This run uses the ASAP7 PDK with modified .lib files. The gates' delay, capacitance and power values were changed, so the results differ from those of the original ASAP7. The other PDK files (.lef, .gds, wire RC) are unchanged.

`config.mk`:
```
export PLATFORM = asap7
export DESIGN_NAME = radio_enable_sched
export DESIGN_NICKNAME = d
export VERILOG_FILES = /design/src/rtl/radio_sched_pkg.sv /design/src/rtl/rr_arbiter.sv /design/src/rtl/radio_enable_sched.sv
export SDC_FILE = /design/constraint.sdc
export NUM_CORES = 1
export LEC_CHECK = 0
export BC_NLDM_LIB_FILES = /design/modified/asap7sc7p5t_AO_RVT_FF_nldm_211120.lib /design/modified/asap7sc7p5t_INVBUF_RVT_FF_nldm_220122.lib /design/modified/asap7sc7p5t_OA_RVT_FF_nldm_211120.lib /design/modified/asap7sc7p5t_SIMPLE_RVT_FF_nldm_211120.lib /design/modified/asap7sc7p5t_SEQ_RVT_FF_nldm_220123.lib
export BUFFER_PORTS_ARGS = -buffer_cell BUFx2_ASAP7_75t_R
export CAP_MARGIN = 20
export CORE_AREA = 1 1 6 11
export CORNER = BC
export CTS_CLUSTER_SIZE = 16
export DETAILED_ROUTE_END_ITERATION = 7
export DIE_AREA = 0 0 7 12
export PLACE_DENSITY_LB_ADDON = 0.2
export SLEW_MARGIN = 20
export SYNTH_ARGS = -nofsm -noshare
export SYNTH_HDL_FRONTEND = slang
export SYNTH_SLANG_ARGS = --single-unit
export TNS_END_PERCENT = 10
```
`constraint.sdc`:
```
# times in ps, capacitances in fF
create_clock -name ck -period 610 [get_ports ck]
set_clock_uncertainty 10 [all_clocks]
set_input_delay 0 -clock ck [delete_from_list [all_inputs] [get_ports ck]]
set_output_delay 0 -clock ck [all_outputs]
set_load 5 [all_outputs]
```
`src/rtl/radio_sched_pkg.sv`:
```
`default_nettype none
// +----------------------------------------------------------------------------+
// | Module      : radio_sched_pkg                                              |
// | Description : Shared types and defaults for the radio enable scheduler.    |
// |               sched_state_t  - scheduler FSM state encoding                |
// |               DEF_*_CYC      - default warm-up / cool-down durations       |
// |               max_int()      - constant helper for width calculations      |
// | Revision    : 1.0 - initial release                                        |
// +----------------------------------------------------------------------------+
package radio_sched_pkg;

  typedef enum logic [1:0] {
    IDLE     = 2'd0,
    WARMUP   = 2'd1,
    ACTIVE   = 2'd2,
    COOLDOWN = 2'd3
  } sched_state_t;

  localparam int DEF_WARMUP_CYC   = 16;
  localparam int DEF_COOLDOWN_CYC = 8;

  function automatic int max_int(input int a, input int b);
    return (a > b) ? a : b;
  endfunction

endpackage
`default_nettype wire

```
`src/rtl/rr_arbiter.sv`:
```
`default_nettype none
// +----------------------------------------------------------------------------+
// | Module      : rr_arbiter                                                   |
// | Description : Combinational round-robin arbiter. The search starts at the  |
// |               index after 'last' and wraps; only asserted requests can win.|
// | Ports       : req     [N-1:0]     in  - request vector                     |
// |               last    [IDX_W-1:0] in  - index of the previous winner       |
// |               gnt     [N-1:0]     out - one-hot grant (zero if no request) |
// |               gnt_idx [IDX_W-1:0] out - binary index of the grant          |
// | Revision    : 1.0 - initial release                                        |
// +----------------------------------------------------------------------------+
module rr_arbiter #(
  parameter  int N     = 4,
  localparam int IDX_W = (N > 1) ? $clog2(N) : 1
) (
  input  logic [N-1:0]     req,
  input  logic [IDX_W-1:0] last,
  output logic [N-1:0]     gnt,
  output logic [IDX_W-1:0] gnt_idx
);

  logic w_hit;

  // Two ordered passes: first the indices above 'last', then the wrap-around
  // part from 0 up to and including 'last'.
  always_comb begin
    gnt     = '0;
    gnt_idx = '0;
    w_hit   = 1'b0;
    for (int i = 0; i < N; i++) begin
      if (!w_hit && req[i] && (i > int'(last))) begin
        gnt[i]  = 1'b1;
        gnt_idx = IDX_W'(i);
        w_hit   = 1'b1;
      end
    end
    for (int i = 0; i < N; i++) begin
      if (!w_hit && req[i] && (i <= int'(last))) begin
        gnt[i]  = 1'b1;
        gnt_idx = IDX_W'(i);
        w_hit   = 1'b1;
      end
    end
  end

endmodule
`default_nettype wire

```
`src/rtl/radio_enable_sched.sv`:
```
`default_nettype none
// +----------------------------------------------------------------------------+
// | Module      : radio_enable_sched                                           |
// | Description : Grants radio active windows to NUM_REQ requesters by         |
// |               round-robin and sequences IDLE -> WARMUP -> ACTIVE ->        |
// |               COOLDOWN. Isolation cuts a window short into COOLDOWN.       |
// | Ports       : ck                    in  - clock, rising edge               |
// |               arst                  in  - async reset, active high         |
// |               isolate_i             in  - power-domain isolation request   |
// |               req_valid_i           in  - per-requester request, held      |
// |               req_len_i             in  - per-requester window length      |
// |               req_ack_o             out - one-cycle grant pulse            |
// |               done_o                out - one-cycle window-end pulse       |
// |               abort_o               out - window ended by isolation        |
// |               owner_o               out - current / last granted index     |
// |               radio_enable_synced_o out - registered radio enable          |
// |               busy_o                out - state is not IDLE                |
// | Revision    : 1.0 - initial release                                        |
// +----------------------------------------------------------------------------+
module radio_enable_sched
  import radio_sched_pkg::*;
#(
  parameter  int NUM_REQ      = 4,
  parameter  int LEN_W        = 8,
  parameter  int WARMUP_CYC   = DEF_WARMUP_CYC,
  parameter  int COOLDOWN_CYC = DEF_COOLDOWN_CYC,
  localparam int IDX_W        = (NUM_REQ > 1) ? $clog2(NUM_REQ) : 1
) (
  input  logic                     ck,
  input  logic                     arst,
  input  logic                     isolate_i,
  input  logic [NUM_REQ-1:0]       req_valid_i,
  input  logic [NUM_REQ*LEN_W-1:0] req_len_i,
  output logic [NUM_REQ-1:0]       req_ack_o,
  output logic                     done_o,
  output logic                     abort_o,
  output logic [IDX_W-1:0]         owner_o,
  output logic                     radio_enable_synced_o,
  output logic                     busy_o
);

  // Counter must hold the largest load value without wrapping.
  localparam int CNT_MAX = max_int(max_int(WARMUP_CYC, COOLDOWN_CYC), 2**LEN_W);
  localparam int CNT_W   = $clog2(CNT_MAX + 1);

  sched_state_t       r_state,    w_state_nxt;
  logic [CNT_W-1:0]   r_cnt,      w_cnt_nxt;
  logic [LEN_W-1:0]   r_len,      w_len_nxt;
  logic [IDX_W-1:0]   r_owner,    w_owner_nxt;
  logic [NUM_REQ-1:0] r_ack,      w_ack_nxt;
  logic               r_done,     w_done_nxt;
  logic               r_abort,    w_abort_nxt;
  logic               r_radio_en;

  logic [NUM_REQ-1:0] w_gnt;
  logic [IDX_W-1:0]   w_gnt_idx;
  logic [LEN_W-1:0]   w_gnt_len;
  logic               w_cnt_last;
  logic               w_end;

  rr_arbiter #(
    .N (NUM_REQ)
  ) u_rr_arbiter (
    .req     (req_valid_i),
    .last    (r_owner),
    .gnt     (w_gnt),
    .gnt_idx (w_gnt_idx)
  );

  always_comb begin
    w_gnt_len = '0;
    for (int i = 0; i < NUM_REQ; i++) begin
      if (w_gnt[i]) w_gnt_len = req_len_i[i*LEN_W +: LEN_W];
    end
  end

  assign w_cnt_last = (r_cnt <= CNT_W'(1));

  always_comb begin
    w_state_nxt = r_state;
    w_len_nxt   = r_len;
    w_owner_nxt = r_owner;
    w_ack_nxt   = '0;
    w_done_nxt  = 1'b0;
    w_abort_nxt = 1'b0;
    w_end       = 1'b0;
    // Count down but park at 1 so the counter can never wrap.
    w_cnt_nxt   = w_cnt_last ? r_cnt : r_cnt - CNT_W'(1);

    case (r_state)
      IDLE: begin
        if (!isolate_i && (|req_valid_i)) begin
          w_ack_nxt   = w_gnt;
          w_owner_nxt = w_gnt_idx;
          w_len_nxt   = w_gnt_len;
          if (WARMUP_CYC > 0) w_state_nxt = WARMUP;
          else                w_state_nxt = ACTIVE;
        end
      end
      WARMUP: begin
        if (isolate_i)       w_end       = 1'b1;
        else if (w_cnt_last) w_state_nxt = ACTIVE;
      end
      ACTIVE: begin
        if (isolate_i || w_cnt_last) w_end = 1'b1;
      end
      COOLDOWN: begin
        if (w_cnt_last) w_state_nxt = IDLE;
      end
      default: w_state_nxt = IDLE;
    endcase

    // Window termination, normal or isolated; a zero cool-down goes straight
    // back to IDLE with the done pulse landing on that IDLE cycle.
    if (w_end) begin
      if (COOLDOWN_CYC > 0) w_state_nxt = COOLDOWN;
      else                  w_state_nxt = IDLE;
      w_done_nxt  = 1'b1;
      w_abort_nxt = isolate_i;
    end

    // Load the duration of the state being entered.
    if (w_state_nxt != r_state) begin
      case (w_state_nxt)
        WARMUP:   w_cnt_nxt = CNT_W'(WARMUP_CYC);
        ACTIVE:   w_cnt_nxt = (w_len_nxt == '0) ? CNT_W'(1) : CNT_W'(w_len_nxt);
        COOLDOWN: w_cnt_nxt = CNT_W'(COOLDOWN_CYC);
        default:  w_cnt_nxt = '0;
      endcase
    end
  end

  always_ff @(posedge ck or posedge arst) begin
    if (arst) begin
      r_state    <= IDLE;
      r_cnt      <= '0;
      r_len      <= '0;
      r_owner    <= IDX_W'(NUM_REQ - 1);
      r_ack      <= '0;
      r_done     <= 1'b0;
      r_abort    <= 1'b0;
      r_radio_en <= 1'b0;
    end else begin
      r_state    <= w_state_nxt;
      r_cnt      <= w_cnt_nxt;
      r_len      <= w_len_nxt;
      r_owner    <= w_owner_nxt;
      r_ack      <= w_ack_nxt;
      r_done     <= w_done_nxt;
      r_abort    <= w_abort_nxt;
      r_radio_en <= (w_state_nxt == ACTIVE);
    end
  end

  assign req_ack_o             = r_ack;
  assign done_o                = r_done;
  assign abort_o               = r_abort;
  assign owner_o               = r_owner;
  assign radio_enable_synced_o = r_radio_en;
  assign busy_o                = (r_state != IDLE);

endmodule
`default_nettype wire

```
`asap7_excerpts/config.mk`:
```
# Some lines of asap7/config.mk
# The design's config.mk overrides what is set with ?=.
export DONT_USE_CELLS          = *x1p*_ASAP7* *xp*_ASAP7*
export DONT_USE_CELLS          += SDF* ICG*
export MIN_ROUTING_LAYER       ?= M2
export MIN_CLK_ROUTING_LAYER   ?= M4
export MAX_ROUTING_LAYER       ?= M7
```
`asap7_excerpts/tech.lef`:
```
# Some lines of asap7/lef/asap7_tech_1x_201209.lef
LAYER M2
  TYPE ROUTING ;
  DIRECTION HORIZONTAL ;
  WIDTH 0.018 ;
  PITCH 0.045 0.036 ;
END M2
LAYER M3
  TYPE ROUTING ;
  DIRECTION VERTICAL ;
  PITCH 0.036 ;
  WIDTH 0.018 ;
END M3
LAYER M4
  TYPE ROUTING ;
  DIRECTION HORIZONTAL ;
  PITCH 0.048 ;
  WIDTH 0.024 ;
END M4
LAYER M5
  TYPE ROUTING ;
  DIRECTION VERTICAL ;
  PITCH 0.048 ;
  WIDTH 0.024 ;
END M5
LAYER M6
  TYPE ROUTING ;
  DIRECTION HORIZONTAL ;
  PITCH 0.064 ;
  WIDTH 0.032 ;
END M6
LAYER M7
  TYPE ROUTING ;
  DIRECTION VERTICAL ;
  PITCH 0.064 ;
  WIDTH 0.032 ;
  TYPE ROUTING ;
  DIRECTION VERTICAL ;
END M7
# Some lines of asap7/lef/asap7sc7p5t_28_R_1x_220121a.lef
SITE asap7sc7p5t
  CLASS CORE ;
  SIZE 0.054 BY 0.270 ;
END asap7sc7p5t
```
`asap7_excerpts/setRC.tcl`:
```
# Some lines of asap7/setRC.tcl
# kohm/um and fF/um, for estimates until the routed wires are extracted.
set_layer_rc -layer M2 -resistance 4.62311E-02 -capacitance 1.84542E-01
set_layer_rc -layer M3 -resistance 3.63251E-02 -capacitance 1.53955E-01
set_layer_rc -layer M4 -resistance 2.03083E-02 -capacitance 1.89434E-01
set_layer_rc -layer M5 -resistance 1.93005E-02 -capacitance 1.71593E-01
set_layer_rc -layer M6 -resistance 1.18619E-02 -capacitance 1.76146E-01
set_layer_rc -layer M7 -resistance 1.25311E-02 -capacitance 1.47030E-01
set_wire_rc -signal -resistance 3.23151E-02 -capacitance 1.73323E-01
set_wire_rc -clock -resistance 5.13971E-02 -capacitance 1.44549E-01
```
`asap7_excerpts/modified/cells.lib`:
```
/* modified .lib (not the original values) */
/* An excerpt, not the whole library; the values are the modified ones that the flow read. Cells:
   for some kinds of gate, the type with the most total area after synthesis of the first run. Some
   cells of the worst setup path after layout of the first run are included. Some of that path's
   arcs have their delay table, with only the index points near the path's slews and loads. Of an
   arc's conditions, only those that set its delay on the path are kept. Further tables are
   examples, with their first few index points only. All files have the units and conditions of the
   first. Everything else is left out. */
/* /design/modified/asap7sc7p5t_AO_RVT_FF_nldm_211120.lib (modified) */
library (asap7sc7p5t_AO_RVT_FF_nldm_211120) {
  delay_model : table_lookup;
  capacitive_load_unit (1,ff);
  leakage_power_unit : "1pW";
  time_unit : "1ps";
  voltage_unit : "1V";
  input_threshold_pct_fall : 50;
  input_threshold_pct_rise : 50;
  nom_voltage : 0.77;
  output_threshold_pct_fall : 50;
  output_threshold_pct_rise : 50;
  slew_lower_threshold_pct_fall : 10;
  slew_lower_threshold_pct_rise : 10;
  slew_upper_threshold_pct_fall : 90;
  slew_upper_threshold_pct_rise : 90;
  lu_table_template (delay_template_7x7_x1) {
    variable_1 : input_net_transition;
    variable_2 : total_output_net_capacitance;
  }
  power_lut_template (power_template_7x7_x1) {
    variable_1 : input_transition_time;
    variable_2 : total_output_net_capacitance;
  }
  cell (AO222x2_ASAP7_75t_R) {
    area : 0.17496;
    pin (Y) {
      direction : output;
      function : "(A1 * A2) + (B1 * B2) + (C1 * C2)";
      max_capacitance : 92.16;
      timing () {
        related_pin : "B1";
        timing_sense : positive_unate;
        timing_type : combinational;
        when : "(A1 * !A2 * B2 * C1 * !C2)";
        cell_fall (delay_template_7x7_x1) {
          index_1 ("10, 20, 40");
          index_2 ("1.44, 2.88");
          values ( \
            "37.6373, 41.4538", \
            "40.2131, 44.032", \
            "45.7403, 49.5579" \
          );
        }
      }
    }
    pin (A1) {
      direction : input;
      capacitance : 0.612009;
    }
    pin (A2) {
      direction : input;
      capacitance : 0.577875;
    }
    pin (B1) {
      direction : input;
      capacitance : 0.608173;
    }
    pin (B2) {
      direction : input;
      capacitance : 0.561761;
    }
    pin (C1) {
      direction : input;
      capacitance : 0.652363;
    }
    pin (C2) {
      direction : input;
      capacitance : 0.609353;
    }
  }
  cell (AOI21x1_ASAP7_75t_R) {
    area : 0.11664;
    leakage_power () {
      value : 60.5944;
    }
    pin (Y) {
      direction : output;
      function : "(!A1 * !B) + (!A2 * !B)";
      max_capacitance : 23.04;
      internal_power () {
        related_pin : "B";
        when : "(!A1 * !A2)";
        rise_power (power_template_7x7_x1) {
          index_1 ("5, 10, 20");
          index_2 ("0.36, 0.72, 1.44");
          values ( \
            "0.3248, 0.329582, 0.334552", \
            "0.319334, 0.321987, 0.326667", \
            "0.323579, 0.324528, 0.326231" \
          );
        }
      }
    }
    pin (A1) {
      direction : input;
      capacitance : 1.23979;
    }
    pin (A2) {
      direction : input;
      capacitance : 1.08977;
    }
    pin (B) {
      direction : input;
      capacitance : 1.24162;
    }
  }
}
/* /design/modified/asap7sc7p5t_INVBUF_RVT_FF_nldm_220122.lib (modified) */
library (asap7sc7p5t_INVBUF_RVT_FF_nldm_211120) {
  lu_table_template (delay_template_7x7_x1) {
    variable_1 : input_net_transition;
    variable_2 : total_output_net_capacitance;
  }
  power_lut_template (power_template_7x7_x1) {
    variable_1 : input_transition_time;
    variable_2 : total_output_net_capacitance;
  }
  cell (BUFx2_ASAP7_75t_R) {
    area : 0.0729;
    leakage_power () {
      value : 93.0671;
    }
    pin (Y) {
      direction : output;
      function : "A";
      max_capacitance : 92.16;
      timing () {
        related_pin : "A";
        timing_sense : positive_unate;
        timing_type : combinational;
        cell_fall (delay_template_7x7_x1) {
          index_1 ("10, 20");
          index_2 ("1.44, 2.88");
          values ( \
            "10.6734, 12.244", \
            "12.8926, 14.4694" \
          );
        }
      }
    }
    pin (A) {
      direction : input;
      capacitance : 0.444322;
    }
  }
  cell (INVx1_ASAP7_75t_R) {
    area : 0.04374;
    leakage_power () {
      value : 26.4191;
    }
    pin (Y) {
      direction : output;
      function : "!A";
      max_capacitance : 46.08;
      timing () {
        related_pin : "A";
        timing_sense : negative_unate;
        timing_type : combinational;
        cell_rise (delay_template_7x7_x1) {
          index_1 ("5, 10");
          index_2 ("0.72, 1.44, 2.88");
          values ( \
            "3.60364, 4.97388, 7.65702", \
            "4.62915, 6.14069, 8.81174" \
          );
        }
      }
      internal_power () {
        related_pin : "A";
        rise_power (power_template_7x7_x1) {
          index_1 ("5, 10");
          index_2 ("0.72, 1.44");
          values ( \
            "0.19202, 0.197763", \
            "0.184883, 0.188339" \
          );
        }
      }
    }
    pin (A) {
      direction : input;
      capacitance : 0.546973;
    }
  }
}
/* /design/modified/asap7sc7p5t_OA_RVT_FF_nldm_211120.lib (modified) */
library (asap7sc7p5t_OA_RVT_FF_nldm_211120) {
  lu_table_template (delay_template_7x7_x1) {
    variable_1 : input_net_transition;
    variable_2 : total_output_net_capacitance;
  }
  cell (OA211x2_ASAP7_75t_R) {
    area : 0.11664;
    pin (Y) {
      direction : output;
      function : "(A1 * B * C) + (A2 * B * C)";
      max_capacitance : 92.16;
      timing () {
        related_pin : "C";
        timing_sense : positive_unate;
        timing_type : combinational;
        when : "(A1 * A2 * B)";
        cell_fall (delay_template_7x7_x1) {
          index_1 ("80, 160, 320");
          index_2 ("5.76, 11.52, 23.04");
          values ( \
            "61.9624, 70.149, 84.8884", \
            "81.1296, 89.8011, 104.809", \
            "109.74, 119.051, 134.484" \
          );
        }
      }
    }
    pin (A1) {
      direction : input;
      capacitance : 0.487049;
    }
    pin (A2) {
      direction : input;
      capacitance : 0.513377;
    }
    pin (B) {
      direction : input;
      capacitance : 0.393315;
    }
    pin (C) {
      direction : input;
      capacitance : 0.402535;
    }
  }
  cell (OAI21x1_ASAP7_75t_R) {
    area : 0.11664;
    leakage_power () {
      value : 73.2597;
    }
    pin (Y) {
      direction : output;
      function : "(!A1 * !A2) + (!B)";
      max_capacitance : 46.08;
    }
    pin (A1) {
      direction : input;
      capacitance : 1.11529;
    }
    pin (A2) {
      direction : input;
      capacitance : 0.971028;
    }
    pin (B) {
      direction : input;
      capacitance : 1.241;
    }
  }
}
/* /design/modified/asap7sc7p5t_SIMPLE_RVT_FF_nldm_211120.lib (modified) */
library (asap7sc7p5t_SIMPLE_RVT_FF_nldm_250407) {
  lu_table_template (delay_template_7x7) {
    variable_1 : input_net_transition;
    variable_2 : total_output_net_capacitance;
  }
  cell (AND2x2_ASAP7_75t_R) {
    area : 0.08748;
    cell_leakage_power : 90.4756;
    leakage_power () {
      value : 90.4756;
    }
    pin (Y) {
      direction : output;
      function : "(A * B)";
      max_capacitance : 92.16;
    }
    pin (A) {
      direction : input;
      capacitance : 0.446766;
    }
    pin (B) {
      direction : input;
      capacitance : 0.455839;
    }
  }
  cell (AND4x1_ASAP7_75t_R) {
    area : 0.10206;
    pin (Y) {
      direction : output;
      function : "(A * B * C * D)";
      max_capacitance : 46.08;
      timing () {
        related_pin : "B";
        timing_sense : positive_unate;
        timing_type : combinational;
        cell_fall (delay_template_7x7) {
          index_1 ("40, 80");
          index_2 ("11.52, 23.04");
          values ( \
            "40.4485, 64.4107", \
            "45.107, 69.1169" \
          );
        }
      }
    }
    pin (A) {
      direction : input;
      capacitance : 0.519496;
    }
    pin (B) {
      direction : input;
      capacitance : 0.484949;
    }
    pin (C) {
      direction : input;
      capacitance : 0.483568;
    }
    pin (D) {
      direction : input;
      capacitance : 0.497744;
    }
  }
  cell (NAND2x1_ASAP7_75t_R) {
    area : 0.08748;
    cell_leakage_power : 64.9903;
    leakage_power () {
      value : 64.9903;
    }
    pin (Y) {
      direction : output;
      function : "(!A) + (!B)";
      max_capacitance : 46.08;
      timing () {
        related_pin : "A";
        timing_sense : negative_unate;
        timing_type : combinational;
        cell_rise (delay_template_7x7) {
          index_1 ("5, 10");
          index_2 ("0.72, 1.44");
          values ( \
            "6.1264, 7.70819", \
            "7.42124, 9.01248" \
          );
        }
      }
    }
    pin (A) {
      direction : input;
      capacitance : 1.08977;
    }
    pin (B) {
      direction : input;
      capacitance : 1.09136;
    }
  }
  cell (NOR2x1_ASAP7_75t_R) {
    area : 0.08748;
    cell_leakage_power : 39.4507;
    leakage_power () {
      value : 39.4507;
    }
    pin (Y) {
      direction : output;
      function : "(!A * !B)";
      max_capacitance : 46.08;
      timing () {
        related_pin : "A";
        timing_sense : negative_unate;
        timing_type : combinational;
        cell_rise (delay_template_7x7) {
          index_1 ("5, 10, 20");
          index_2 ("0.72, 1.44");
          values ( \
            "8.85511, 11.3205", \
            "10.4457, 12.9898", \
            "12.4948, 15.5281" \
          );
        }
      }
    }
    pin (A) {
      direction : input;
      capacitance : 0.904235;
    }
    pin (B) {
      direction : input;
      capacitance : 0.916478;
    }
  }
  cell (OR3x1_ASAP7_75t_R) {
    area : 0.08748;
    cell_leakage_power : 101.201;
    leakage_power () {
      value : 101.201;
    }
    pin (Y) {
      direction : output;
      function : "(A) + (B) + (C)";
      max_capacitance : 46.08;
      timing () {
        related_pin : "A";
        timing_sense : positive_unate;
        timing_type : combinational;
        cell_rise (delay_template_7x7) {
          index_1 ("5, 10, 20");
          index_2 ("0.72, 1.44, 2.88");
          values ( \
            "8.38785, 10.1355, 13.4113", \
            "9.56945, 11.3193, 14.6014", \
            "11.1834, 12.9585, 16.2855" \
          );
        }
      }
    }
    pin (A) {
      direction : input;
      capacitance : 0.516419;
    }
    pin (B) {
      direction : input;
      capacitance : 0.484418;
    }
    pin (C) {
      direction : input;
      capacitance : 0.510552;
    }
  }
  cell (TIEHIx1_ASAP7_75t_R) {
    area : 0.04374;
    cell_leakage_power : 1.09835;
    leakage_power () {
      value : 1.09835;
    }
    pin (H) {
      direction : output;
      function : "1";
    }
  }
  cell (XNOR2x2_ASAP7_75t_R) {
    area : 0.16038;
    cell_leakage_power : 129.667;
    leakage_power () {
      value : 129.667;
    }
    pin (Y) {
      direction : output;
      function : "(A * B) + (!A * !B)";
      max_capacitance : 92.16;
      timing () {
        related_pin : "A";
        timing_sense : non_unate;
        timing_type : combinational;
        cell_rise (delay_template_7x7) {
          index_1 ("5, 10, 20");
          index_2 ("1.44, 2.88, 5.76");
          values ( \
            "16.1735, 17.9421, 21.1173", \
            "17.0747, 18.8475, 22.0196", \
            "18.6521, 20.4226, 23.6028" \
          );
        }
      }
    }
    pin (A) {
      direction : input;
      capacitance : 1.22293;
    }
    pin (B) {
      direction : input;
      capacitance : 1.1462;
    }
  }
}
/* /design/modified/asap7sc7p5t_SEQ_RVT_FF_nldm_220123.lib (modified) */
library (asap7sc7p5t_SEQ_RVT_FF_nldm_220123) {
  lu_table_template (delay_template_7x7) {
    variable_1 : input_net_transition;
    variable_2 : total_output_net_capacitance;
  }
  power_lut_template (passive_power_template_7x1) {
    variable_1 : input_transition_time;
  }
  cell (DFFASRHQNx1_ASAP7_75t_R) {
    area : 0.37908;
    leakage_power () {
      value : 238.339;
    }
    pin (QN) {
      direction : output;
      function : "IQN";
      max_capacitance : 46.08;
      timing () {
        related_pin : "CLK";
        timing_sense : non_unate;
        timing_type : rising_edge;
        cell_fall (delay_template_7x7) {
          index_1 ("10, 20, 40, 80");
          index_2 ("5.76, 11.52, 23.04");
          values ( \
            "47.4984, 60.2373, 82.9586", \
            "49.7986, 62.5352, 85.2521", \
            "53.1978, 65.9423, 88.6871", \
            "57.7139, 70.4719, 93.2299" \
          );
        }
      }
    }
    pin (CLK) {
      direction : input;
      capacitance : 0.432711;
      internal_power () {
        when : "(!D * !RESETN * !SETN * !QN)";
        rise_power (passive_power_template_7x1) {
          index_1 ("5, 10");
          values ( \
            "0.391365, 0.385702" \
          );
        }
      }
    }
    pin (D) {
      direction : input;
      capacitance : 0.536149;
    }
    pin (RESETN) {
      direction : input;
      capacitance : 0.690502;
    }
    pin (SETN) {
      direction : input;
      capacitance : 1.00144;
    }
    ff (IQN,IQNN) {
      clear : "!SETN";
      clocked_on : "CLK";
      next_state : "!D";
      preset : "!RESETN";
    }
  }
}
```
Results with the modified .lib:
# The excerpt's cells in the synthesized netlist of the first run
# cell n total_area_um2
set synth_cells_by_type {}
lappend synth_cells_by_type {DFFASRHQNx1 28 10.614}
lappend synth_cells_by_type {AOI21x1 14 1.633}
lappend synth_cells_by_type {INVx1 30 1.312}
lappend synth_cells_by_type {AO222x2 6 1.050}
lappend synth_cells_by_type {NAND2x1 12 1.050}
lappend synth_cells_by_type {OAI21x1 8 0.933}
lappend synth_cells_by_type {NOR2x1 9 0.787}
lappend synth_cells_by_type {OR3x1 9 0.787}
lappend synth_cells_by_type {BUFx2 10 0.729}
lappend synth_cells_by_type {AND2x2 8 0.700}
lappend synth_cells_by_type {OA211x2 6 0.700}
lappend synth_cells_by_type {AND4x1 4 0.408}
lappend synth_cells_by_type {XNOR2x2 2 0.321}
lappend synth_cells_by_type {TIEHIx1 1 0.044}
lappend synth_cells_by_type {{types not in the excerpt (18)} 50 6.196}
lappend synth_cells_by_type {total 197 27.265}

# Cell delays on the worst setup path of the routed design of the first run
# Extracted parasitics: loads include the wires, and delays are computed at the effective capacitance, not at the whole load.
dict set report layout_path_start {
  path_kind {reg-to-reg}
  launch_clock_arrival_ps 25.0
}
# cell pins edges input_wire_delay_ps input_slew_ps load_cap_fF cell_delay_ps
set layout_path_arcs {}
lappend layout_path_arcs {DFFASRHQNx1 CLK->QN rise->fall 0.0 21.9 9.61 58.1}
lappend layout_path_arcs {AND4x1 B->Y fall->fall 0.9 51.1 16.97 51.0}
lappend layout_path_arcs {OA211x2 C->Y fall->fall 1.7 83.7 7.52 64.8}
lappend layout_path_arcs {AO222x2 B1->Y fall->fall 1.4 30.6 0.50 40.6}
lappend layout_path_arcs {BUFx2 A->Y fall->fall 0.0 10.9 1.30 10.7}
lappend layout_path_arcs {AOI21x1 B->Y fall->rise 0.1 4.7 1.68 12.3}
lappend layout_path_arcs {AND4x1 C->Y rise->rise 0.1 30.7 0.99 23.1}
lappend layout_path_arcs {AND4x1 C->Y rise->rise 0.1 11.0 0.61 19.5}
lappend layout_path_arcs {OA21x2 A2->Y rise->rise 0.0 8.8 0.58 15.5}
dict set report layout_capture {
  t_arrival_ps 325.1
  required_time_ps 615.8
  setup_slack_ps 290.7
}

Results with the modified .lib:
==> impl_metrics.toml, run 1 <==
[finish]
design_area_sq_um = 34.8
layout-drive-gt1-share = 0.406
layout.nets = 328
final_core_util = 0.721
num_antenna_cells = 0
syn2layout_area_growth_pct = 27.7

[synthesis]
syn_area_sq_um = 27.3
synth-adder-area-share = 0
synthArstFlopShare = 1.00
ys.flop_type = "DFFASRHQNx1"
synth.most_common_cell = "INVx1"
synth_cell_types = 32
synth-compound-area-share = 0.298
synthXorXnorAreaFrac = 0.0235
synthTopCellsByArea = "DFFASRHQNx1 (39%), AOI21x1 (6.0%), INVx1 (4.8%)"
synth_comb_area_leader = "compound AO/OA/AOI/OAI gates"
syn_avg_cell_area_sq_um = 0.138
syn_inst = 197
ys_top_cells_by_count = "INVx1 (30), DFFASRHQNx1 (28), AOI21x1 (14), NAND2x1 (12), BUFx2 (10)"
yosysSeqAreaShare = 0.389
synth-simple-area-share = 0.179
yosys.area.top_type = "DFFASRHQNx1"
synth_top_area_frac = 0.389
synth_seq_cells = 28
yosys_warnings = 1

[sta]
final_hold_viol_count = 0
grt_setup_unrepaired = "false"
setup_violations = 0
finalWorstPathRequiredPeriod_ps = 319
max_freq_mhz = 3130
maxSlewHeadroom = 0.643
fin_tns_setup_ps = 0
slew_violations = 0
fin_crit_sh = 0.523
whs_ps = 0.327
worst_pin_slew_ps = 114

[cts]
cts_tree = "done"
numCtsBuffers = 3
cts_sinks = 28
htreeDepth = 1
clockBufferDepth = 2
cts_resized = 0
cts_root_buf = "BUFx2"
clk_pin_slew_worst_paths_ps = 25
insertion_delay_ps = 27

[place]
dpl_cell_area_sq_um = 32.4
hpwlAfterDp_um = 446
routabilityCongestion = 0.518
portBuffers = 48

[routing]
drc = 0
dr.pass1.iters = 3
wl_um = 558
avgRoutedWirePerCell_um = 1.55
vias = 2120
ant_nets = 0
viasPerCell = 5.89
initialDrtViolationCount = 67

[floorplanning]
die_width_um = 7
num_rows = 36
core_sq_um = 48.3
dieArea_sq_um = 84.0
die_h_um = 12
start_util = 0.565
io_pins = 49

[outcome]
outcome = "completed"

[worst_setup_path]
crit_path_max_fanout = 17
rrSetupSlack_ps = 291
crit_end = "r_cnt[0]$_DFFE_PP0P_"
worst_r2r_startpoint = "r_state[0]$_DFF_PP0_"
cp.arrival_ps = 325
regToRegEndpoint = "r_cnt[0]$_DFFE_PP0P_"
worstSetupEndpointType = "flip-flop"
r2r_cells = 8
crit_required_ps = 616
path_class = "flip-flop to flip-flop"
worst_setup_path_start_kind = "flip-flop"
cp-startpoint = "r_state[0]$_DFF_PP0_"

[pwr]
power.leakage_nw = 16.2
irDropWorstVdd_uv = 4410
powerDensity_nw_per_um2 = 11600
power.total_w = 0.000404

[global_routing]
gr-total-overflow = 0
grt_max_degree = 29
grt_pass1_wl_um = 930
grt_pass1_vias = 2152
grt_use_total = 0.0833

[run]
maxCapViolCount = 0

[hold_path]
min_path_type = "input pin to asynchronous set/reset pin"
-- sequential cells by signal, summed over array words and instances, names as in the netlist --
register	flops
r_cnt	9
r_len	8
req_ack_o	4
owner_o	2
r_state	2
abort_o	1
done_o	1
radio_enable_synced_o	1
-- critical path, stage by stage (launching register included) --
cell and delay (ps):
DFFASRHQNx1 58, AND4x1 51, OA211x2 65, AO222x2 41, BUFx2 11, AOI21x1 12
AND4x1 23, AND4x1 20, OA21x2 15
-- area by class of cell --
type                    instances  area (sq um)
flip-flops and latches         28          10.6
clock buffers                   3         0.219
clock inverters                 1        0.0729
repair buffers                 77          5.61
well taps                      72          2.10
tie cells                      28          1.22
inverters                      30          1.31
fillers                       276          13.5
multi-input cells             121          13.7
-- report_power, final --
part / switching [W] / internal [W] / total (W) / leakage, nW
combinational: 0.000114 / 0.000123 / 0.000237 / 12.1
clock: 0.0000195 / 0.00000868 / 0.0000281 / 0.179
sequential: 0.0000240 / 0.000115 / 0.000139 / 3.89
total: 0.000157 / 0.000246 / 0.000404 / 16.2
-- layer usage --
layer / GRT usage / share of wire / wire, um
M2: 0.152 / 0.32 / 177
M3: 0.195 / 0.57 / 320
M6: 0 / 0 / 0
M7: 0 / 0 / 0
M4: 0.0206 / 0.063 / 35
M5: 0.0322 / 0.045 / 25
-- cell usage in the layout (no fill, tap or decap), drive strengths merged --
| cell | netlist | final |
|---|---|---|
| AND5 | 1 | 1 |
| AO222 | 6 | 6 |
| NOR2 | 9 | 9 |
| AOI211 | 2 | 2 |
| BUF | 17 | 80 |
| XOR2 | 2 | 2 |
| DFFASRHQN | 28 | 28 |
| OR2 | 1 | 1 |
| AO21 | 6 | 6 |
| AOI21 | 14 | 14 |
| AO31 | 1 | 1 |
| AOI22 | 2 | 2 |
| OR3 | 9 | 9 |
| OAI22 | 1 | 1 |
| XNOR2 | 2 | 2 |
| OA211 | 6 | 6 |
| OA21 | 9 | 9 |
| NOR3 | 2 | 2 |
| AND3 | 6 | 6 |
| NAND2 | 12 | 12 |
| OAI21 | 8 | 8 |
| INV | 30 | 31 |
| OA31 | 1 | 1 |
| AO221 | 1 | 1 |
| TIEHI | 1 | 28 |
| OR4 | 1 | 1 |
| AO22 | 6 | 6 |
| AND2 | 8 | 8 |
| AOI221 | 1 | 1 |
| AND4 | 4 | 4 |
-- worst min path at each step --
stage	endpoint	depth (start not counted)	startpoint	slack [ps]
2_1_floorplan	abort_o$_DFF_PP0_	2	isolate_i	-9
3_3_place_gp	abort_o$_DFF_PP0_	3	isolate_i	4
3_5_place_dp	abort_o$_DFF_PP0_	3	isolate_i	5
4_1_cts	req_ack_o[3]$_DFF_PP0_	2	req_valid_i[3]	1
5_1_grt	req_ack_o[3]$_DFF_PP0_	2	req_valid_i[3]	1
6_report	r_cnt[3]$_DFFE_PP0P_	4	arst	0.3
-- cell families (layout without fill, tap and decap cells) --
logic type,after synthesis,after routing
AOI/OAI and AO/OA,64,64
xor gates and xnor gates,4,4
buffers and inverters,47,111
DFF,28,28
other,1,28
and+or+nand+nor,53,53
-- metrics by stage --
step,setup slack (ps),std cells
floorplan,371,224
global placement,304,327
detailed placement,301,327
CTS,294,360
global route,283,360
finish,291,360
-- what timing repair did --
item / in CTS / in global routing
setup buffers: 0 / 0
hold buffers: 29 / 0
endpoints found under the hold margin: 37 / 0
Power figures use the tool's default switching activity.
==> run 2: changes to the inputs <==
--- a/config.mk
+++ b/config.mk
@@ -5,14 +5,15 @@
 export SDC_FILE = /design/constraint.sdc
 export NUM_CORES = 1
 export LEC_CHECK = 0
+export ABC_AREA = 1
 export BC_NLDM_LIB_FILES = /design/modified/asap7sc7p5t_AO_RVT_FF_nldm_211120.lib /design/modified/asap7sc7p5t_INVBUF_RVT_FF_nldm_220122.lib /design/modified/asap7sc7p5t_OA_RVT_FF_nldm_211120.lib /design/modified/asap7sc7p5t_SIMPLE_RVT_FF_nldm_211120.lib /design/modified/asap7sc7p5t_SEQ_RVT_FF_nldm_220123.lib
 export BUFFER_PORTS_ARGS = -buffer_cell BUFx2_ASAP7_75t_R
 export CAP_MARGIN = 20
-export CORE_AREA = 1 1 6 11
+export CORE_AREA = 1 1 6.5 12
 export CORNER = BC
 export CTS_CLUSTER_SIZE = 16
 export DETAILED_ROUTE_END_ITERATION = 7
-export DIE_AREA = 0 0 7 12
+export DIE_AREA = 0 0 7.5 13
 export PLACE_DENSITY_LB_ADDON = 0.2
 export SLEW_MARGIN = 20
 export SYNTH_ARGS = -nofsm -noshare
==> constraint.sdc (replaced) <==
# times in ps, capacitances in fF
create_clock -name ck -period 320 [get_ports ck]
set_clock_uncertainty 10 [all_clocks]
set_input_delay 0 -clock ck [delete_from_list [all_inputs] [get_ports ck]]
set_output_delay 0 -clock ck [all_outputs]
set_load 5 [all_outputs]
Results with the modified .lib:
==> run 2 against run 1 <==
Compared with the run above: design area grew 24%; non-clock buffer count up 32; clock power is 110% higher; critical path depth grew 8; register-to-register slack lost 230 ps; hold slack improved by 0.25 ps; synthesized area up 17%; cell count increased by 34%; critical endpoint unchanged; count of clock-buffer cells in the layout unchanged.
==> impl_metrics.toml, run 2 <==
[sta]
finalWorstPathRequiredPeriod_ps = 255
setup_violations = 0
slew_violations = 0
final_hold_viol_count = 0
fin_tns_setup_ps = 0
fin_crit_sh = 0.798
maxSlewHeadroom = 0.655
grt_setup_unrepaired = "false"
worst_pin_slew_ps = 111
max_freq_mhz = 3920

[place]
portBuffers = 48
hpwlAfterDp_um = 483
routabilityCongestion = 0.522
dpl_cell_area_sq_um = 38.3

[floorplanning]
io_pins = 49
start_util = 0.543
core_sq_um = 58.9
num_rows = 40
die_width_um = 7.50
dieArea_sq_um = 97.5
die_h_um = 13

[finish]
largest-register = "r_cnt"
num_antenna_cells = 0
layout-drive-gt1-share = 0.360
design_area_sq_um = 43.0
syn2layout_area_growth_pct = 34.6
layout_commonest_cell = "BUFx2"
most-common-layout-cells = "BUFx2 (109), INVx1 (72), NAND2x1 (60), DFFASRHQNx1 (28), TIEHIx1 (28)"
largest_reg_flops = 9
layout.nets = 444

[synthesis]
synth.most_common_cell = "INVx1"
synthArstFlopShare = 1.00
synth_cell_types = 26
syn_avg_cell_area_sq_um = 0.118
synth_top_area_frac = 0.332
syn_area_sq_um = 32.0
yosys.area.top_type = "DFFASRHQNx1"
ys.flop_type = "DFFASRHQNx1"
yosys_warnings = 1
ys_top_cells_by_count = "INVx1 (72), NAND2x1 (60), DFFASRHQNx1 (28), OAI21x1 (22), AO21x1 (19)"
synthTopCellsByArea = "DFFASRHQNx1 (33%), NAND2x1 (16%), INVx1 (9.8%)"
yosysSeqAreaShare = 0.332
syn_inst = 271
synth_seq_cells = 28

[outcome]
outcome = "completed"

[cts]
clockBufferDepth = 2
cts_root_buf = "BUFx4"
numCtsBuffers = 3
cts_tree = "done"
clk_pin_slew_worst_paths_ps = 15
htreeDepth = 1
insertion_delay_ps = 29
cts_resized = 0
cts_sinks = 28

[pwr]
irDropWorstVdd_uv = 10300
power.leakage_nw = 22.2
powerDensity_nw_per_um2 = 20800

[routing]
wl_um = 614
ant_nets = 0
dr.pass1.iters = 2
initialDrtViolationCount = 25
wl_m2_um = 177
wl_m3_um = 372
route.m4.wl_um = 33
drc = 0
vias = 2433
avgRoutedWirePerCell_um = 1.27
viasPerCell = 5.04

[global_routing]
grt_pass1_wl_um = 1050
grt_use_total = 0.0815
grt_pass1_vias = 2575
grt_max_degree = 29
gr-total-overflow = 0

[worst_setup_path]
r2r_cells = 16
path_class = "flip-flop to flip-flop"
worstSetupEndpointType = "flip-flop"
worst_setup_path_start_kind = "flip-flop"
slowest_stage = "DFFASRHQNx1"
critPathTopFamily = "simple AND/OR/NAND/NOR gates"
critPathBufInv = 4
cp.arrival_ps = 263
worstSetupPathDepth = 16
path_cells = "NAND3x1 > NAND3x1 > NOR2x2 > NAND2x1 > OAI21x1 > BUFx2 > NAND2x1 > BUFx2 > NAND2x1 > INVx1 > NAND3x1 > OAI21x1 > NAND2x1 > NAND2x1 > NAND2x1 > INVx2"
crit_required_ps = 328
critPathMaxStageDelay_ps = 45
crit_top_cell = "NAND2x1"
crit_path_max_fanout = 11

[hold_path]
min_path_cells = 7
min_path_type = "input pin to flip-flop"

[run]
maxCapViolCount = 0
==> run 2: cell count changes in the layout (fill, tap and decap cells not counted), moves of 8 or more <==
cell / previous run / this run
NAND2x1: 12 / 60
OR3x1: 9 / 1
OA21x2: 9 / 0
AOI21x1: 14 / 0
NOR2x2: 0 / 10
BUFx2: 80 / 109
AO21x1: 6 / 19
NAND3x1: 0 / 13
INVx1: 30 / 72
OAI21x1: 8 / 22
AND2x2: 8 / 0
==> run 2: cell type report <==
| cell class | instances | area [sq um] |
|---|---|---|
| clock buffer | 3 | 0.306 |
| fill | 321 | 15.9 |
| sequential | 28 | 10.6 |
| tap | 80 | 2.33 |
| inverter | 79 | 3.60 |
| tie | 28 | 1.22 |
| timing repair buffer | 109 | 7.95 |
| multi-input combinational | 156 | 17.0 |
==> run 2: timing repair <==
item                       CTS  global route
setup endpoints to repair    0             0
hold buffers                61             0
hold endpoints to repair    37             0
setup buffers                0             0
==> run 2: worst paths after layout <==
kind / from / slack (ps) / end
worst max register to register: owner_o[1]$_DFFE_PP1P_ / 65 / r_cnt[0]$_DFFE_PP0P_
worst min register to register: r_cnt[8]$_DFFE_PP0P_ / 34 / r_cnt[8]$_DFFE_PP0P_
worst min-delay path: req_len_i[2] / 0.6 / r_len[2]$_DFF_PP0_
min in group asynchronous: arst / 1 / r_cnt[2]$_DFFE_PP0P_
worst max-delay path: owner_o[1]$_DFFE_PP1P_ / 65 / r_cnt[0]$_DFFE_PP0P_
max in group asynchronous: arst / 261 / owner_o[0]$_DFFE_PP1P_
==> run 2: per-layer routing <==
metal  GRT usage  vias up  part of all wire
M7             0        -                 0
M6             0        0                 0
M5        0.0331        0             0.049
M4        0.0167       29             0.054
M3         0.212       94              0.61
M2         0.127     1273              0.29
M1             -     1037                 -
==> run 2: tightest hold or removal path, cell delays in order <==
cell and delay (ps):
BUFx2 8, NAND2x1 7, NAND3x1 5, BUFx2 9, NAND2x1 4, NAND2x1 6
BUFx2 9
==> run 2: per-stage QoR <==
stage	cells	power (W)	hold slack, ps	utilization	setup slack, ps
5_1_grt	483	0.000929	1.29	0.731	55.3
6_report	483	0.000895	0.581	0.731	64.7
3_3_place_gp	419	0.000768	-0.421	0.650	79.3
2_1_floorplan	298	0.000723	-11.0	-	109
3_5_place_dp	419	0.000770	-0.0704	0.650	78.9
4_1_cts	483	0.000894	0.00310	0.731	69.4
==> run 2: kinds of logic after synthesis <==
logic type                share of synthesized area
xor gates and xnor gates                     0.0251
and+or+nand+nor                               0.366
DFF                                           0.332
AOI/OAI and AO/OA                             0.141
other                                       0.00137
buffers and inverters                         0.135
==> run 2: power by group <==
| part | total [W] | internal [W] | switching [W] |
|---|---|---|---|
| combinational | 0.000570 | 0.000257 | 0.000313 |
| clock | 0.0000596 | 0.0000256 | 0.0000339 |
| sequential | 0.000266 | 0.000228 | 0.0000379 |
| total | 0.000895 | 0.000510 | 0.000385 |
==> run 3: changes to the inputs <==
--- a/config.mk
+++ b/config.mk
@@ -9,11 +9,11 @@
 export BC_NLDM_LIB_FILES = /design/modified/asap7sc7p5t_AO_RVT_FF_nldm_211120.lib /design/modified/asap7sc7p5t_INVBUF_RVT_FF_nldm_220122.lib /design/modified/asap7sc7p5t_OA_RVT_FF_nldm_211120.lib /design/modified/asap7sc7p5t_SIMPLE_RVT_FF_nldm_211120.lib /design/modified/asap7sc7p5t_SEQ_RVT_FF_nldm_220123.lib
 export BUFFER_PORTS_ARGS = -buffer_cell BUFx2_ASAP7_75t_R
 export CAP_MARGIN = 20
-export CORE_AREA = 1 1 6.5 12
+export CORE_AREA = 1 1 6.7 12.5
 export CORNER = BC
 export CTS_CLUSTER_SIZE = 16
 export DETAILED_ROUTE_END_ITERATION = 7
-export DIE_AREA = 0 0 7.5 13
+export DIE_AREA = 0 0 7.7 13.5
 export PLACE_DENSITY_LB_ADDON = 0.2
 export SLEW_MARGIN = 20
 export SYNTH_ARGS = -nofsm -noshare
==> constraint.sdc (replaced) <==
# times in ps, capacitances in fF
create_clock -name ck -period 230 [get_ports ck]
set_clock_uncertainty 10 [all_clocks]
set_input_delay 0 -clock ck [delete_from_list [all_inputs] [get_ports ck]]
set_output_delay 0 -clock ck [all_outputs]
set_load 5 [all_outputs]
Results with the modified .lib:
==> run 3 against run 2 <==
Compared with the run above: count of clock-buffer cells in the layout unchanged; setup slack worse by 57 ps; sequential cell count stayed put; non-clock buffer count up 9; die area increased by 6.6%; wire length up 9.4%; fmax increased by 15%; critical path depth stayed put; highest routed layer unchanged; register-to-register slack got worse by 57 ps; first-iteration DRC count is 12% higher.
==> impl_metrics.toml, run 3 (same netlist as run 2, synthesis figures left out) <==
[worst_setup_path]
crit_path_max_fanout = 4
cp.arrival_ps = 238
critPathBufInv = 4
slowest_stage = "DFFASRHQNx1"
worst_setup_path_start_kind = "flip-flop"
critPathMaxStageDelay_ps = 45
path_cells = "OAI21x1 > NAND3x1 > OAI21x1 > BUFx3 > NAND2x1 > NAND3x1 > BUFx2 > NAND2x1 > NAND2x1 > INVx1 > NAND3x1 > OAI21x1 > NAND2x1 > NAND2x1 > NAND2x1 > INVx2"
crit_top_cell = "NAND2x1"
critPathTopFamily = "simple AND/OR/NAND/NOR gates"
path_class = "flip-flop to flip-flop"
crit_required_ps = 246
r2r_cells = 16
worstSetupPathDepth = 16
worstSetupEndpointType = "flip-flop"

[hold_path]
min_path_type = "input pin to asynchronous set/reset pin"

[floorplanning]
io_pins = 49
num_rows = 42
core_sq_um = 64.3
die_h_um = 13.5
start_util = 0.497
die_width_um = 7.70
dieArea_sq_um = 104

[routing]
wl_m2_um = 217
dr.pass1.iters = 4
wl_m3_um = 376
drc = 0
route.m4.wl_um = 57
wl_um = 672
initialDrtViolationCount = 28
viasPerCell = 5.24
vias = 2602
ant_nets = 0
avgRoutedWirePerCell_um = 1.35

[place]
routabilityCongestion = 0.523
hpwlAfterDp_um = 497
dp_cells = 432
dpl_cell_area_sq_um = 39.2
portBuffers = 48

[finish]
layout-drive-gt1-share = 0.378
largest-register = "r_cnt"
nFillCells = 362
most-common-layout-cells = "BUFx2 (106), INVx1 (72), NAND2x1 (60), DFFASRHQNx1 (28), TIEHIx1 (28)"
design_area_sq_um = 44.3
layout.nets = 453
syn2layout_area_growth_pct = 38.4
final_cells = 497
num_antenna_cells = 0
layout_commonest_cell = "BUFx2"
largest_reg_flops = 9

[sta]
max_freq_mhz = 4500
maxSlewHeadroom = 0.635
grt_setup_unrepaired = "false"
final_hold_viol_count = 0
worst_pin_slew_ps = 117
finalWorstPathRequiredPeriod_ps = 222
fin_tns_setup_ps = 0
fin_crit_sh = 0.967
slew_violations = 0
setup_violations = 0

[pwr]
power.leakage_nw = 23.2
powerDensity_nw_per_um2 = 29200
irDropWorstVdd_uv = 14800

[run]
maxCapViolCount = 0

[global_routing]
grt_pass1_vias = 2694
grt_use_total = 0.0820
grt_max_degree = 29
gr-total-overflow = 0
grt_pass1_wl_um = 1120

[cts]
clockBufferDepth = 2
cts_tree = "done"
htreeDepth = 1
cts_root_buf = "BUFx4"
numCtsBuffers = 3
cts_sinks = 28
clk_pin_slew_worst_paths_ps = 15
insertion_delay_ps = 28

[outcome]
outcome = "completed"
==> run 3: cell count changes in the layout (fill, tap and decap cells not counted) <==
cell,delta
BUFx2,-3
BUFx3,+11
BUFx6f,+1
INVx3,+1
NAND3x1,-1
NAND3x2,+1
==> run 3: final cells by class <==
cell class / count / area [sq um] / area share
tie: 28 / 1.22 / 0.0277
inverter: 79 / 3.60 / 0.0814
clock buffer: 3 / 0.306 / 0.00692
sequential: 28 / 10.6 / 0.240
tap: 84 / 2.45 / 0.0554
clock inverter: 1 / 0.0729 / 0.00165
timing repair buffer: 118 / 8.84 / 0.200
multi-input combinational: 156 / 17.1 / 0.387
==> run 3: routing by layer <==
layer | global-route usage | part of all wire
M2 | 0.157 | 0.32
M3 | 0.191 | 0.56
M4 | 0.0188 | 0.085
M5 | 0.0233 | 0.031
M6 | 0 | 0
M7 | 0 | 0
==> run 3: repair_timing <==
action | in CTS | in global routing
setup endpoints to repair | 0 | 1
setup buffers | 0 | 3
hold buffers | 58 | 0
gates resized for setup | 0 | 1
endpoints found under the hold margin | 38 | 0
==> run 3: path summary, 6_finish.rpt <==
check | slack [ps] | end | from
setup / recovery | 8 | r_cnt[0]$_DFFE_PP0P_ | owner_o[1]$_DFFE_PP1P_
hold / removal | 0.2 | req_ack_o[0]$_DFF_PP0_ | arst
setup reg to reg | 8 | r_cnt[0]$_DFFE_PP0P_ | owner_o[1]$_DFFE_PP1P_
hold reg to reg | 34 | r_cnt[8]$_DFFE_PP0P_ | r_cnt[8]$_DFFE_PP0P_
max in group asynchronous | 168 | owner_o[0]$_DFFE_PP1P_ | arst
min in group ck | 0.5 | r_len[0]$_DFF_PP0_ | req_len_i[0]
==> run 3: power breakdown <==
part / leakage [nW] / switching [W] / internal (W)
clock: 0.284 / 0.0000525 / 0.0000383
sequential: 3.93 / 0.0000455 / 0.000317
combinational: 19.0 / 0.000454 / 0.000385
total: 23.2 / 0.000552 / 0.000739
==> run 3: metrics by stage <==
step / hold WS, ps / power (W) / utilization / setup WS (ps)
after floorplan: -11.0 / 0.00101 / - / 18.8
after global placement: 0.443 / 0.00109 / 0.610 / 12.8
after detailed placement: 0.509 / 0.00110 / 0.610 / 7.26
after CTS: 0.0671 / 0.00128 / 0.681 / 4.99
after global routing: 1.03 / 0.00134 / 0.688 / 1.70
final: 0.210 / 0.00129 / 0.688 / 7.64
==> run 3: worst reg2reg max path: cells and delay by family, from the launching register on <==
family,cells,stage delay (ps)
AOI/OAI and AO/OA,3,56
DFF,1,45
and+or+nand+nor,9,72
buffers and inverters,4,36
